### src/rtl/qspi_pkg.sv
// Shared types and constants for the quad-SPI flash read responder.
package qspi_pkg;

  typedef enum logic [2:0] {
    ST_IDLE,
    ST_CMD,
    ST_ADDR,
    ST_MODE,
    ST_DUMMY,
    ST_DATA,
    ST_IGNORE
  } state_e;

  localparam logic [7:0] QSPI_CMD_QIOR      = 8'hEB;
  localparam logic [1:0] QSPI_MODE_CONT     = 2'b10;
  localparam int         QSPI_DUMMY_DEFAULT = 4;

  localparam logic [3:0] CMD_BIT_LAST  = 4'd7;
  localparam logic [3:0] ADDR_NIB_LAST = 4'd5;

  // Mode byte bits [5:4] == 2'b10 lets the next transaction skip the opcode.
  function automatic logic mode_is_cont(input logic [7:0] mode);
    return mode[5:4] == QSPI_MODE_CONT;
  endfunction

endpackage

### src/rtl/qspi_flash_responder_if.sv
// Flash-side QSPI lines plus the backing-store read port of the responder.
interface qspi_flash_responder_if #(
  parameter int ADDR_W = 24
);
  logic              sck;
  logic              ce_n;
  logic [3:0]        io_in;
  logic [3:0]        io_out;
  logic              io_oe;
  logic              mem_rd;
  logic [ADDR_W-1:0] mem_addr;
  logic [7:0]        mem_rdata;

  // Store port has no ready: mem_rd is a one-clk strobe qualified by mem_addr,
  // and mem_rdata must hold the addressed byte exactly one clk after mem_rd.
  modport master (
    output sck, ce_n, io_in, mem_rdata,
    input  io_out, io_oe, mem_rd, mem_addr
  );

  modport slave (
    input  sck, ce_n, io_in, mem_rdata,
    output io_out, io_oe, mem_rd, mem_addr
  );
endinterface

### src/rtl/qspi_sck_edge_det.sv
// Detects sck rising/falling edges in the clk domain, gated by chip enable.
module qspi_sck_edge_det (
  input  logic clk,
  input  logic rst,
  input  logic sck,
  input  logic ce_n,
  output logic rise,
  output logic fall
);
  logic sck_d;

  always_ff @(posedge clk) begin
    if (rst) sck_d <= 1'b0;
    else     sck_d <= sck;
  end

  assign rise = sck  & ~sck_d & ~ce_n;
  assign fall = ~sck &  sck_d & ~ce_n;
endmodule

### src/rtl/qspi_flash_responder.sv
// Quad-IO fast-read (0xEB) flash responder with continuous-read mode,
// backed by an external byte store with one-clk read latency.
module qspi_flash_responder
  import qspi_pkg::*;
#(
  parameter int DUMMY_CYCLES = QSPI_DUMMY_DEFAULT,
  parameter int ADDR_W       = 24
) (
  input  logic                  clk,
  input  logic                  rst,
  qspi_flash_responder_if.slave bus,
  output state_e                dbg_state,
  output logic                  dbg_cont_mode
);
  localparam logic [3:0]        DUMMY_LAST = 4'(DUMMY_CYCLES - 1);
  localparam logic [ADDR_W-1:0] ADDR_ONE   = {{(ADDR_W-1){1'b0}}, 1'b1};

  logic rise, fall;

  state_e            state_q, state_d;
  logic [3:0]        cnt_q, cnt_d;
  logic [7:0]        cmd_q, cmd_d;
  logic [ADDR_W-1:0] addr_q, addr_d;
  logic [3:0]        mode_hi_q, mode_hi_d;
  logic              cont_q, cont_d;
  logic [3:0]        io_out_q, io_out_d;
  logic              io_oe_q, io_oe_d;
  logic              mem_rd_q, mem_rd_d;
  logic [ADDR_W-1:0] mem_addr_q, mem_addr_d;
  logic              hi_next_q, hi_next_d;
  logic [3:0]        lo_nib_q, lo_nib_d;
  logic [7:0]        data_buf_q;
  logic              rd_pend_q;

  logic [7:0]        cmd_next;
  logic [ADDR_W-1:0] addr_next;
  logic [ADDR_W-1:0] addr_inc;

  qspi_sck_edge_det u_edge (
    .clk  (clk),
    .rst  (rst),
    .sck  (bus.sck),
    .ce_n (bus.ce_n),
    .rise (rise),
    .fall (fall)
  );

  always_comb begin
    state_d    = state_q;
    cnt_d      = cnt_q;
    cmd_d      = cmd_q;
    addr_d     = addr_q;
    mode_hi_d  = mode_hi_q;
    cont_d     = cont_q;
    io_out_d   = io_out_q;
    io_oe_d    = io_oe_q;
    mem_rd_d   = 1'b0;
    mem_addr_d = mem_addr_q;
    hi_next_d  = hi_next_q;
    lo_nib_d   = lo_nib_q;
    cmd_next   = {cmd_q[6:0], bus.io_in[0]};
    addr_next  = {addr_q[ADDR_W-5:0], bus.io_in};
    addr_inc   = addr_q + ADDR_ONE;

    if (bus.ce_n) begin
      // Deselect discards any partial phase; cont_mode survives.
      state_d  = ST_IDLE;
      cnt_d    = 4'd0;
      io_out_d = 4'd0;
      io_oe_d  = 1'b0;
    end else begin
      case (state_q)
        ST_IDLE: begin
          state_d   = cont_q ? ST_ADDR : ST_CMD;
          cnt_d     = 4'd0;
          cmd_d     = 8'd0;
          addr_d    = '0;
          hi_next_d = 1'b1;
        end
        ST_CMD: if (rise) begin
          cmd_d = cmd_next;
          cnt_d = cnt_q + 4'd1;
          if (cnt_q == CMD_BIT_LAST) begin
            cnt_d   = 4'd0;
            state_d = (cmd_next == QSPI_CMD_QIOR) ? ST_ADDR : ST_IGNORE;
          end
        end
        ST_ADDR: if (rise) begin
          addr_d = addr_next;
          cnt_d  = cnt_q + 4'd1;
          if (cnt_q == ADDR_NIB_LAST) begin
            cnt_d      = 4'd0;
            state_d    = ST_MODE;
            mem_rd_d   = 1'b1;
            mem_addr_d = addr_next;
          end
        end
        ST_MODE: if (rise) begin
          cnt_d = cnt_q + 4'd1;
          if (cnt_q == 4'd0) begin
            mode_hi_d = bus.io_in;
          end else begin
            cont_d  = mode_is_cont({mode_hi_q, bus.io_in});
            cnt_d   = 4'd0;
            state_d = ST_DUMMY;
          end
        end
        ST_DUMMY: if (rise) begin
          cnt_d = cnt_q + 4'd1;
          if (cnt_q == DUMMY_LAST) begin
            cnt_d     = 4'd0;
            state_d   = ST_DATA;
            hi_next_d = 1'b1;
          end
        end
        ST_DATA: if (fall) begin
          io_oe_d = 1'b1;
          if (hi_next_q) begin
            // Park the low nibble so the prefetch may overwrite the buffer.
            io_out_d   = data_buf_q[7:4];
            lo_nib_d   = data_buf_q[3:0];
            addr_d     = addr_inc;
            mem_rd_d   = 1'b1;
            mem_addr_d = addr_inc;
            hi_next_d  = 1'b0;
          end else begin
            io_out_d  = lo_nib_q;
            hi_next_d = 1'b1;
          end
        end
        ST_IGNORE: ;
        default: state_d = ST_IDLE;
      endcase
    end
  end

  always_ff @(posedge clk) begin
    if (rst) begin
      state_q    <= ST_IDLE;
      cnt_q      <= 4'd0;
      cmd_q      <= 8'd0;
      addr_q     <= '0;
      mode_hi_q  <= 4'd0;
      cont_q     <= 1'b0;
      io_out_q   <= 4'd0;
      io_oe_q    <= 1'b0;
      mem_rd_q   <= 1'b0;
      mem_addr_q <= '0;
      hi_next_q  <= 1'b1;
      lo_nib_q   <= 4'd0;
      data_buf_q <= 8'd0;
      rd_pend_q  <= 1'b0;
    end else begin
      state_q    <= state_d;
      cnt_q      <= cnt_d;
      cmd_q      <= cmd_d;
      addr_q     <= addr_d;
      mode_hi_q  <= mode_hi_d;
      cont_q     <= cont_d;
      io_out_q   <= io_out_d;
      io_oe_q    <= io_oe_d;
      mem_rd_q   <= mem_rd_d;
      mem_addr_q <= mem_addr_d;
      hi_next_q  <= hi_next_d;
      lo_nib_q   <= lo_nib_d;
      rd_pend_q  <= mem_rd_q;
      if (rd_pend_q) data_buf_q <= bus.mem_rdata;
    end
  end

  assign bus.io_out   = io_out_q;
  assign bus.io_oe    = io_oe_q;
  assign bus.mem_rd   = mem_rd_q;
  assign bus.mem_addr = mem_addr_q;
  assign dbg_state     = state_q;
  assign dbg_cont_mode = cont_q;
endmodule
### src/flat_wrapper.sv
// flat-port wrapper written by rule: the top's interface ports become plain ports
module qspi_flash_responder_flat import qspi_pkg::*;
#(
  parameter int DUMMY_CYCLES = QSPI_DUMMY_DEFAULT,
  parameter int ADDR_W       = 24
)
  (clk, rst, dbg_state, dbg_cont_mode, bus_sck, bus_ce_n, bus_io_in, bus_mem_rdata, bus_io_out, bus_io_oe, bus_mem_rd, bus_mem_addr);
  qspi_flash_responder_if #(.ADDR_W(ADDR_W)) bus_i ();
  input  logic clk;
  input  logic rst;
  output state_e dbg_state;
  output logic dbg_cont_mode;
  input wire logic [$bits(bus_i.sck)-1:0] bus_sck;
  input wire logic [$bits(bus_i.ce_n)-1:0] bus_ce_n;
  input wire logic [$bits(bus_i.io_in)-1:0] bus_io_in;
  input wire logic [$bits(bus_i.mem_rdata)-1:0] bus_mem_rdata;
  output wire logic [$bits(bus_i.io_out)-1:0] bus_io_out;
  output wire logic [$bits(bus_i.io_oe)-1:0] bus_io_oe;
  output wire logic [$bits(bus_i.mem_rd)-1:0] bus_mem_rd;
  output wire logic [$bits(bus_i.mem_addr)-1:0] bus_mem_addr;
  assign bus_i.sck = bus_sck;
  assign bus_i.ce_n = bus_ce_n;
  assign bus_i.io_in = bus_io_in;
  assign bus_i.mem_rdata = bus_mem_rdata;
  assign bus_io_out = bus_i.io_out;
  assign bus_io_oe = bus_i.io_oe;
  assign bus_mem_rd = bus_i.mem_rd;
  assign bus_mem_addr = bus_i.mem_addr;
  qspi_flash_responder #(.DUMMY_CYCLES(DUMMY_CYCLES), .ADDR_W(ADDR_W)) u_core (.clk(clk), .rst(rst), .bus(bus_i), .dbg_state(dbg_state), .dbg_cont_mode(dbg_cont_mode));
endmodule
### config.mk
export PLATFORM = asap7
export DESIGN_NAME = qspi_flash_responder_flat
export DESIGN_NICKNAME = d
export VERILOG_FILES = /design/src/rtl/qspi_pkg.sv /design/src/rtl/qspi_flash_responder_if.sv /design/src/rtl/qspi_sck_edge_det.sv /design/src/rtl/qspi_flash_responder.sv /design/src/flat_wrapper.sv
export SDC_FILE = /design/constraint.sdc
export NUM_CORES = 1
export LEC_CHECK = 0
export BUFFER_PORTS_ARGS = -buffer_cell BUFx4_ASAP7_75t_R
export CORE_MARGIN = 1.2
export CORE_UTILIZATION = 55
export CORNER = BC
export DETAILED_ROUTE_END_ITERATION = 7
export PLACE_DENSITY_LB_ADDON = 0.12
export SETUP_SLACK_MARGIN = 10.0
export SYNTH_ARGS = -nofsm -noshare
export SYNTH_HDL_FRONTEND = slang
export SYNTH_HIERARCHICAL = 1
export SYNTH_MINIMUM_KEEP_SIZE = 0
export SYNTH_SLANG_ARGS = --single-unit
### constraint.sdc
# times in ps, capacitances in fF
create_clock -name clk -period 220 [get_ports clk]
set_input_delay 22 -clock clk [delete_from_list [all_inputs] [get_ports clk]]
set_output_delay 22 -clock clk [all_outputs]
set_load 1 [all_outputs]
Yosys cells after proc, flatten, opt, wreduce, memory -nomap -nowiden
Cells that the tools add are included.
Storage, ports and cells
  bits in registers: 86
  input port bits: 16
  output and inout port bits: 34
  word-level logic and storage cells: 106
Operators by class
  add/sub/neg operators: 2
  equal/unequal tests: 21
  muxes and demuxes: 40
  bitwise operators: 9
  reductions and logical operators: 19
Operator list (count)
  $mux 24: 5
  $pmux 24 s3: 1
  $pmux 24 s2: 1
  $mux 4: 9
  $mux 3: 9
  $add 24x1->24 const B: 1
  $pmux 4 s5: 1
  $ne 2x1->1 const B: 9
  $pmux 3 s6: 1
  $reduce_and 5->1: 3
  $pmux 7 s2: 1
  $reduce_and 4->1: 3
  $eq 3x3->1 const B: 3
  $reduce_and 9->1: 1
  $eq 4x3->1 const B: 2
  $eq 8x8->1 const B: 1
  $mux 1: 8
  $mux 7: 1
  $eq 3x2->1 const B: 2
  $reduce_and 6->1: 1
  $reduce_bool 3->1: 2
  $not 1->1: 5
  $reduce_bool 5->1: 1
  $add 4x1->4 const B: 1
  14 further kinds: 19

Longest topological paths before layout
Gate-level depths: netlist (run 1).
  depth in word-level cells: 5
  depth in mapped cells: 9
  gate-level depth less buffers: 7

Cells and area by module
Netlist (run 1), hierarchy kept.
Modules (own cells, without submodules)
  qspi_flash_responder: times used 1, cells an instance 536, area each 71.515 um^2
  qspi_sck_edge_det: times used 1, cells an instance 7, area each 0.700 um^2

Least setup slack after synthesis (run 1)
OpenSTA, ideal clock, no wires.
  kind: register to register
  start point: reg u_core.addr_q[1]
  end point: reg u_core.mem_addr_q[18] (netlist: u_core/bus.mem_addr[18])
  library setup time: 13.2 ps
  data arrival time: 197.4 ps
  slack: 9.4 ps
  stages on the path, launching flop included: 7
  path buffers: 1
  period minus slack after synthesis: 210.6 ps
  cells stage by stage: DFFHQNx1 -> OR5x1 -> BUFx6f -> OR3x1 -> OR5x1 -> AO221x1 -> AOI221x1
On the way
  cells in the longest elaborated chain, start to end: 4
Ends and longest elaborated chain
  from (decl): line qspi_flash_responder.sv:23  | logic [ADDR_W-1:0] addr_q, addr_d;
  from (signal assigned): line qspi_flash_responder.sv:157  | addr_q <= addr_d;
  $add 24x1->24: line qspi_flash_responder.sv:63  | addr_inc = addr_q + ADDR_ONE;
  $mux 24: line qspi_flash_responder.sv:118  | if (hi_next_q) begin
  $mux 24: line qspi_flash_responder.sv:116  | ST_DATA: if (fall) begin
  $pmux 24 s2: line qspi_flash_responder.sv:72  | case (state_q)
  to (signal assigned): line qspi_flash_responder.sv:163  | mem_addr_q <= mem_addr_d;
  to (decl): line qspi_flash_responder.sv:29  | logic [ADDR_W-1:0] mem_addr_q, mem_addr_d;
Every way passes these cells. The select of a mux whose other input is x is not followed.
A chain may end at the register's enable or synchronous reset.

Worst setup path in the final report (run 1)
  start point: reg u_core.state_q[0] (netlist: u_core/dbg_state[0])
  end point: reg u_core.addr_q[14]
On the way
  cells in the longest elaborated chain, start to end: 3
  elaborated cells on any way between the ends: 9
  those cells by class: eq/ne (5); mux (1); reduce/logical (3)
Ends and longest elaborated chain
  from (decl): line qspi_flash_responder.sv:20  | state_e state_q, state_d;
  from (signal assigned): line qspi_flash_responder.sv:154  | state_q <= state_d;
  $eq 3x3->1, or another cell as far along: line qspi_flash_responder.sv:72
  $ne 2x1->1 (no source line) or $reduce_bool 3->1 (tied branches)
  $reduce_and 5->1 (no source line)
Parallel ways exist; a longest one is shown, timed or not.

==> results.cfg, run 1 <==
[clocking]
clk_pin_slew_ps = 22
cts_tree = done
cts_made_buffers = 9
clockBufferDepth = 2
cts.sinks = 86
cts_max_level = 3
insertion_delay_ps = 50
root_buffer = BUFx4

[drt]
wire_per_inst_um = 2.062
drtIter0Drc = 152
ant_nets = 0
vias_per_cell = 7.681
wl_um = 1462
m4_length_um = 124
m2_length_um = 533
drc = 0
m3_length_um = 750
vias = 5446
drtPass1Iterations = 4

[power]
p_leak_nw = 53.96
fin_total_pwr_mw = 2.028
seq_power_share_pct = 39.8
p_clk_share_pct = 23.5
power_switching_mw = 0.6921
power_density_nw_per_um2 = 23930
combPwrFrac_pct = 36.7
swShare_pct = 34.14
p_int_mw = 1.335
irDropWorstVdd_mv = 7.356

[flow_run]
max-cap-violations = 0

[yosys]
ys_warn_count = 34
synthCells = 543
syn_area_per_cell_um2 = 0.1330
ys_types = 36
syn-cell-area_um2 = 72.22
synth_seq_cells = 86
synth.yosys.seq_area_share_pct = 34.73
syn-num-nets = 559

[timing]
timing.final.crit_share_pct = 95.30
hold_viol = 0
worst_slew_pin_slew_ps = 98.57
setup_violations = 0
clock.fmax_mhz = 4770
post-route-min-period_ps = 209.7
slew_violations = 0
rsz0062_at_grt = yes
relSlewSlack_pct = 69.20
fin_skew_ps = 3.491
finalSetupTns_ps = 0

[placement]
gp_routability_congestion = 0.5573
numPortBuffers = 49
hpwl_um = 1055
place_inst = 678

[die]
dieHeight_um = 13.86
die_area_um2 = 192.0
core_area_um2 = 126.1
rows = 41
die_x_um = 13.86
ioPinCount = 50
start_util_pct = 57.25

[global_routing]
first_global_vias = 5190
grt_overflow = 0
grt_pass1_wl_um = 2369
grt_max_degree = 27
grtUsageTotal_pct = 9.299

[finish]
final_layout_size_suffix_gt1_share_pct = 43.06
layout_common_cells = 83 x DFFHQNx1, 65 x INVx1, 58 x BUFx4
nFillCells = 663
num_antenna_cells = 0
synthToLayoutAreaGrowth_pct = 17.30
layout_commonest_cell = DFFHQNx1
fin_cells = 709
fin_nets = 638

[worst_setup_path]
cp_max_fo = 14
required_ps = 262
end_kind = register
worstSetupStartpointType = register
arrival_ps = 252
critPathKind = reg2reg

[outcome]
status = finished clean

[worst_hold_path]
hold_class = in2reg
## cell usage after synthesis
master    number  area share (%)
AND2x2        12             1.5
AND3x1        11             1.3
AND4x1         7            0.99
AND5x1         3            0.48
AO211x2        2            0.65
AO21x1        14             1.7
AO221x1        7             1.4
AO31x2         3            0.97
AO32x1         2            0.32
AOI211x1      16             3.9
AOI21x1        4            0.65
AOI221x1      27             7.6
BUFx2         35             3.5
BUFx3          7            0.85
BUFx6f         3            0.61
DFFHQNx1      86              35
INVx1         65             3.9
INVx2          4            0.32
MAJx2          1            0.18
NAND2x1       35             4.2
NAND3x1        1            0.22
NOR2x1        20             2.4
NOR3x1         6             1.3
OA211x2       51             8.2
OA21x2        29             4.1
OA31x2         5             1.5
OA33x2         1            0.20
OAI21x1       15             2.4
OAI22x1        1            0.20
OR2x2         17             2.1
OR3x1         31             3.8
OR4x1         12             1.7
OR4x2          1            0.16
OR5x1          3            0.48
XNOR2x2        2            0.44
XOR2x2         4            0.89
## worst max-delay path: stages, from the launching register on
cell and delay, ps:
DFFHQNx1 47, BUFx6f 20, NOR2x1 12, AO31x2 23
OR3x1 39, BUFx6f 25, NAND2x1 10, OA211x2 20
## path summary, 6_finish.rpt
| path | startpoint | to | slack, ps | cells past startpoint |
|---|---|---|---|---|
| min reg2reg | u_core/bus.io_oe | u_core/bus.io_oe | 37 | 1 |
| max reg2reg | u_core/dbg_state[0] | u_core/addr_q[14] | 10 | 7 |
| min | bus_ce_n | u_core/bus.io_oe | 5 | 3 |
| max | u_core/dbg_state[0] | u_core/addr_q[14] | 10 | 7 |
## logic make-up (layout without fill, tap and decap cells)
group                    after synthesis  in the layout  share of synthesized area (%)
AO/OA/AOI/OAI                        177            177                          33.88
XOR/XNOR                               6              6                          1.333
adder cells (fa/ha/maj)                1              1                         0.1817
buffers and inverters                114            198                          9.247
flip-flops                            86             86                          34.73
AND/OR/NAND/NOR                      159            159                          20.63
## power by group through the flow
stage | Sequential [mW] | Clock [mW] | Combinational [mW]
CTS | 0.806 | 0.478 | 0.731
global route | 0.811 | 0.498 | 0.770
detailed placement | 0.831 | 0 | 0.724
global placement | 0.831 | 0 | 0.717
finish | 0.806 | 0.477 | 0.745
floorplan | 0.852 | 0 | 0.538
## metrics by stage
stage               instance area [um^2]  hold slack [ps]  setup slack, ps  utilization (%)
floorplan                          72.24            24.95            10.04                -
global placement                   80.55            36.19            9.807            63.87
detailed placement                 80.55            36.38            8.757            63.87
CTS                                84.08           0.5608            11.56            66.66
global route                       84.71            1.919            5.771            67.16
finish                             84.71            4.501            10.34            67.16
## timing repair
item                                    4_1_cts  5_1_grt
setup buffers                                 0        2
gates cloned                                  0        1
hold buffers                                 11        1
endpoints found under the setup margin        8       19
endpoints found under the hold margin        11        1
pin swaps                                     4        4
gates resized for setup                       1        6
## sequential cells by signal, summed over array words and instances (netlist names), 2 cells and up
signal               count
u_core/addr_q           24
u_core/bus.io_out        4
u_core/bus.mem_addr     24
u_core/cmd_q             7
u_core/cnt_q             4
u_core/data_buf_q        8
u_core/dbg_state         3
u_core/lo_nib_q          4
u_core/mode_hi_q         2
## layer usage
layer  GRT usage, %  vias up  share of wire (%)
M1                -     2113                  -
M5            3.562        0                3.7
M7                0        -                  0
M6                0        0                  0
M2            19.41     2919                 36
M3            19.89      349                 51
M4            2.369       65                8.5
## cell type report
class | count | area [um^2] | area share, %
Inverter | 69 | 3.076 | 3.632
Tap cell | 82 | 2.391 | 2.823
Clock buffer | 11 | 1.793 | 2.117
Multi-Input combinational cell | 343 | 40.71 | 48.06
Clock inverter | 5 | 0.9185 | 1.084
Sequential cell | 86 | 25.12 | 29.66
Timing Repair Buffer | 113 | 10.70 | 12.63
(Power assumes the default switching activity.)
==> run 2: changes to the inputs <==
--- a/config.mk
+++ b/config.mk
@@ -6,12 +6,13 @@
 export NUM_CORES = 1
 export LEC_CHECK = 0
 export BUFFER_PORTS_ARGS = -buffer_cell BUFx4_ASAP7_75t_R
-export CORE_MARGIN = 1.2
 export CORE_UTILIZATION = 55
 export CORNER = BC
+export CTS_BUF_LIST = BUFx4_ASAP7_75t_R BUFx8_ASAP7_75t_R BUFx16f_ASAP7_75t_R
 export DETAILED_ROUTE_END_ITERATION = 7
 export PLACE_DENSITY_LB_ADDON = 0.12
 export SETUP_SLACK_MARGIN = 10.0
+export SLEW_MARGIN = 40
 export SYNTH_ARGS = -nofsm -noshare
 export SYNTH_HDL_FRONTEND = slang
 export SYNTH_HIERARCHICAL = 1
==> run 2 against run 1 <==
Critical path depth unchanged. Final area is 1.7% lower. Cell count is 0.14% lower. Clock skew rose by 0.069 ps. Largest cell class unchanged. Combinational power decreased by 2%.
==> results.cfg, run 2 (same netlist as run 1, synthesis figures left out) <==
[timing]
relSlewSlack_pct = 69.27
hold_viol = 0
setup_violations = 0
post-route-min-period_ps = 207.2
clock.fmax_mhz = 4826
rsz0062_at_grt = yes
finalSetupTns_ps = 0
fin_skew_ps = 3.560
slew_violations = 0
worst_slew_pin_slew_ps = 98.33
setup_ws_ps = 12.79
timing.final.crit_share_pct = 94.19

[clocking]
clockBufferDepth = 2
cts_tree = done
cts_made_buffers = 9
cts_max_level = 3
insertion_delay_ps = 49
root_buffer = BUFx4
clk_pin_slew_ps = 21
cts.sinks = 86

[worst_setup_path]
path_cells = BUFx6f > NOR2x1 > AO31x2 > NOR2x1 > BUFx6f > OA211x2 > AOI221x1
r2r-end = u_core/bus.mem_addr[11]
regToRegSetupSlack_ps = 13
critPathSlowestCell = DFFHQNx1
arrival_ps = 243
worstRegToRegCells = 7
worstSetupStartpointType = register
end_kind = register
critPathKind = reg2reg
r2r_start = u_core/dbg_state[0]
required_ps = 256
max_stage_delay_ps = 42
cp_max_fo = 18

[worst_hold_path]
hold-path-cell-count = 3
hp-start = bus_mem_rdata[2]
whs_endpoint = u_core/data_buf_q[2]
hold_class = in2reg

[drt]
ant_nets = 0
vias_per_cell = 7.511
drtIter0Drc = 156
drc = 0
vias = 5318
drtPass1Iterations = 4
wire_per_inst_um = 1.984
wl_um = 1405

[placement]
place_area_um2 = 80.50
pre_cts_ws_ps = 11.31
numPortBuffers = 49
gp_routability_congestion = 0.5287
hpwl_um = 1014

[die]
ioPinCount = 50
rows = 42
dieHeight_um = 13.46
core_area_um2 = 129.2
start_util_pct = 55.89
die_area_um2 = 181.1
die_x_um = 13.46

[finish]
final_layout_size_suffix_gt1_share_pct = 41.83
num_antenna_cells = 0
fin_nets = 635
layout_common_cells = 84 x DFFHQNx1, 65 x INVx1, 58 x BUFx4
postLayoutCellArea_um2 = 83.31
layout_commonest_cell = DFFHQNx1
synthToLayoutAreaGrowth_pct = 15.36

[power]
power_density_nw_per_um2 = 22830
irDropWorstVdd_mv = 6.527
p_leak_nw = 52.82

[global_routing]
grt_max_degree = 32
first_global_vias = 5045
grtUsageTotal_pct = 9.868
grt_pass1_wl_um = 2335
grt_overflow = 0

[outcome]
status = finished clean

[flow_run]
max-cap-violations = 0
run 2: cell types whose count changed in the layout (fill, tap and decap cells not counted), moves of 2 or more:
cell and change:
BUFx24 -2, AND3x2 -2, BUFx3 -5, BUFx6f +2
AND3x1 +2, CKINVDCx5p33 -2
run 2: critical path: cells and delay by family (launching register included):
| family | cells | cell delay (ps) |
|---|---|---|
| AOI/OAI and AO/OA | 3 | 64 |
| buffers and inverters | 2 | 45 |
| DFF | 1 | 42 |
| and+or+nand+nor | 2 | 35 |
run 2: per-layer routing:
metal	track usage, %	vias up	routed length [um]
M7	0	-	0
M6	0	0	0
M5	3.155	0	40
M4	2.197	44	110
M3	20.45	287	709
M2	22.07	2879	544
M1	-	2108	-
run 2: how the worst max path moves through the flow:
stage	start	end
floorplan	u_core/addr_q[2]	u_core/bus.mem_addr[18]
global placement	u_core/addr_q[2]	u_core/addr_q[9]
detailed placement	u_core/addr_q[2]	u_core/addr_q[6]
CTS	u_core/addr_q[1]	u_core/addr_q[6]
global route	u_core/dbg_state[0]	u_core/bus.mem_addr[10]
finish	u_core/dbg_state[0]	u_core/bus.mem_addr[11]
run 2: power by group:
| part | leakage (nW) | total [mW] | switching, mW | internal [mW] |
|---|---|---|---|---|
| Sequential | 14.2 | 0.806 | 0.0713 | 0.734 |
| Clock | 1.26 | 0.364 | 0.226 | 0.138 |
| Combinational | 37.4 | 0.732 | 0.375 | 0.357 |
run 2: timing repair:
action | CTS | global route
hold buffers | 12 | 1
setup buffers | 0 | 1
setup endpoints to repair | 7 | 12
pin swaps | 4 | 1
gates resized for setup | 2 | 3
endpoints found under the hold margin | 12 | 1
run 2: metrics by stage:
stage	power [mW]	utilization [%]	cells	hold slack, ps
floorplan	1.390	-	543	24.95
global placement	1.547	62.30	678	36.23
detailed placement	1.553	62.30	678	37.33
CTS	1.902	64.30	706	0.3767
global route	1.961	64.48	708	4.600
finish	1.902	64.48	708	7.657
run 2: area by class of cell:
class | instances | area [um^2]
tap | 84 | 2.449
clock buffer | 10 | 1.094
timing repair buffer | 110 | 10.56
sequential | 86 | 25.11
multi-input combinational | 343 | 40.47
inverter | 69 | 3.076
fill | 718 | 45.90
clock inverter | 6 | 0.5540
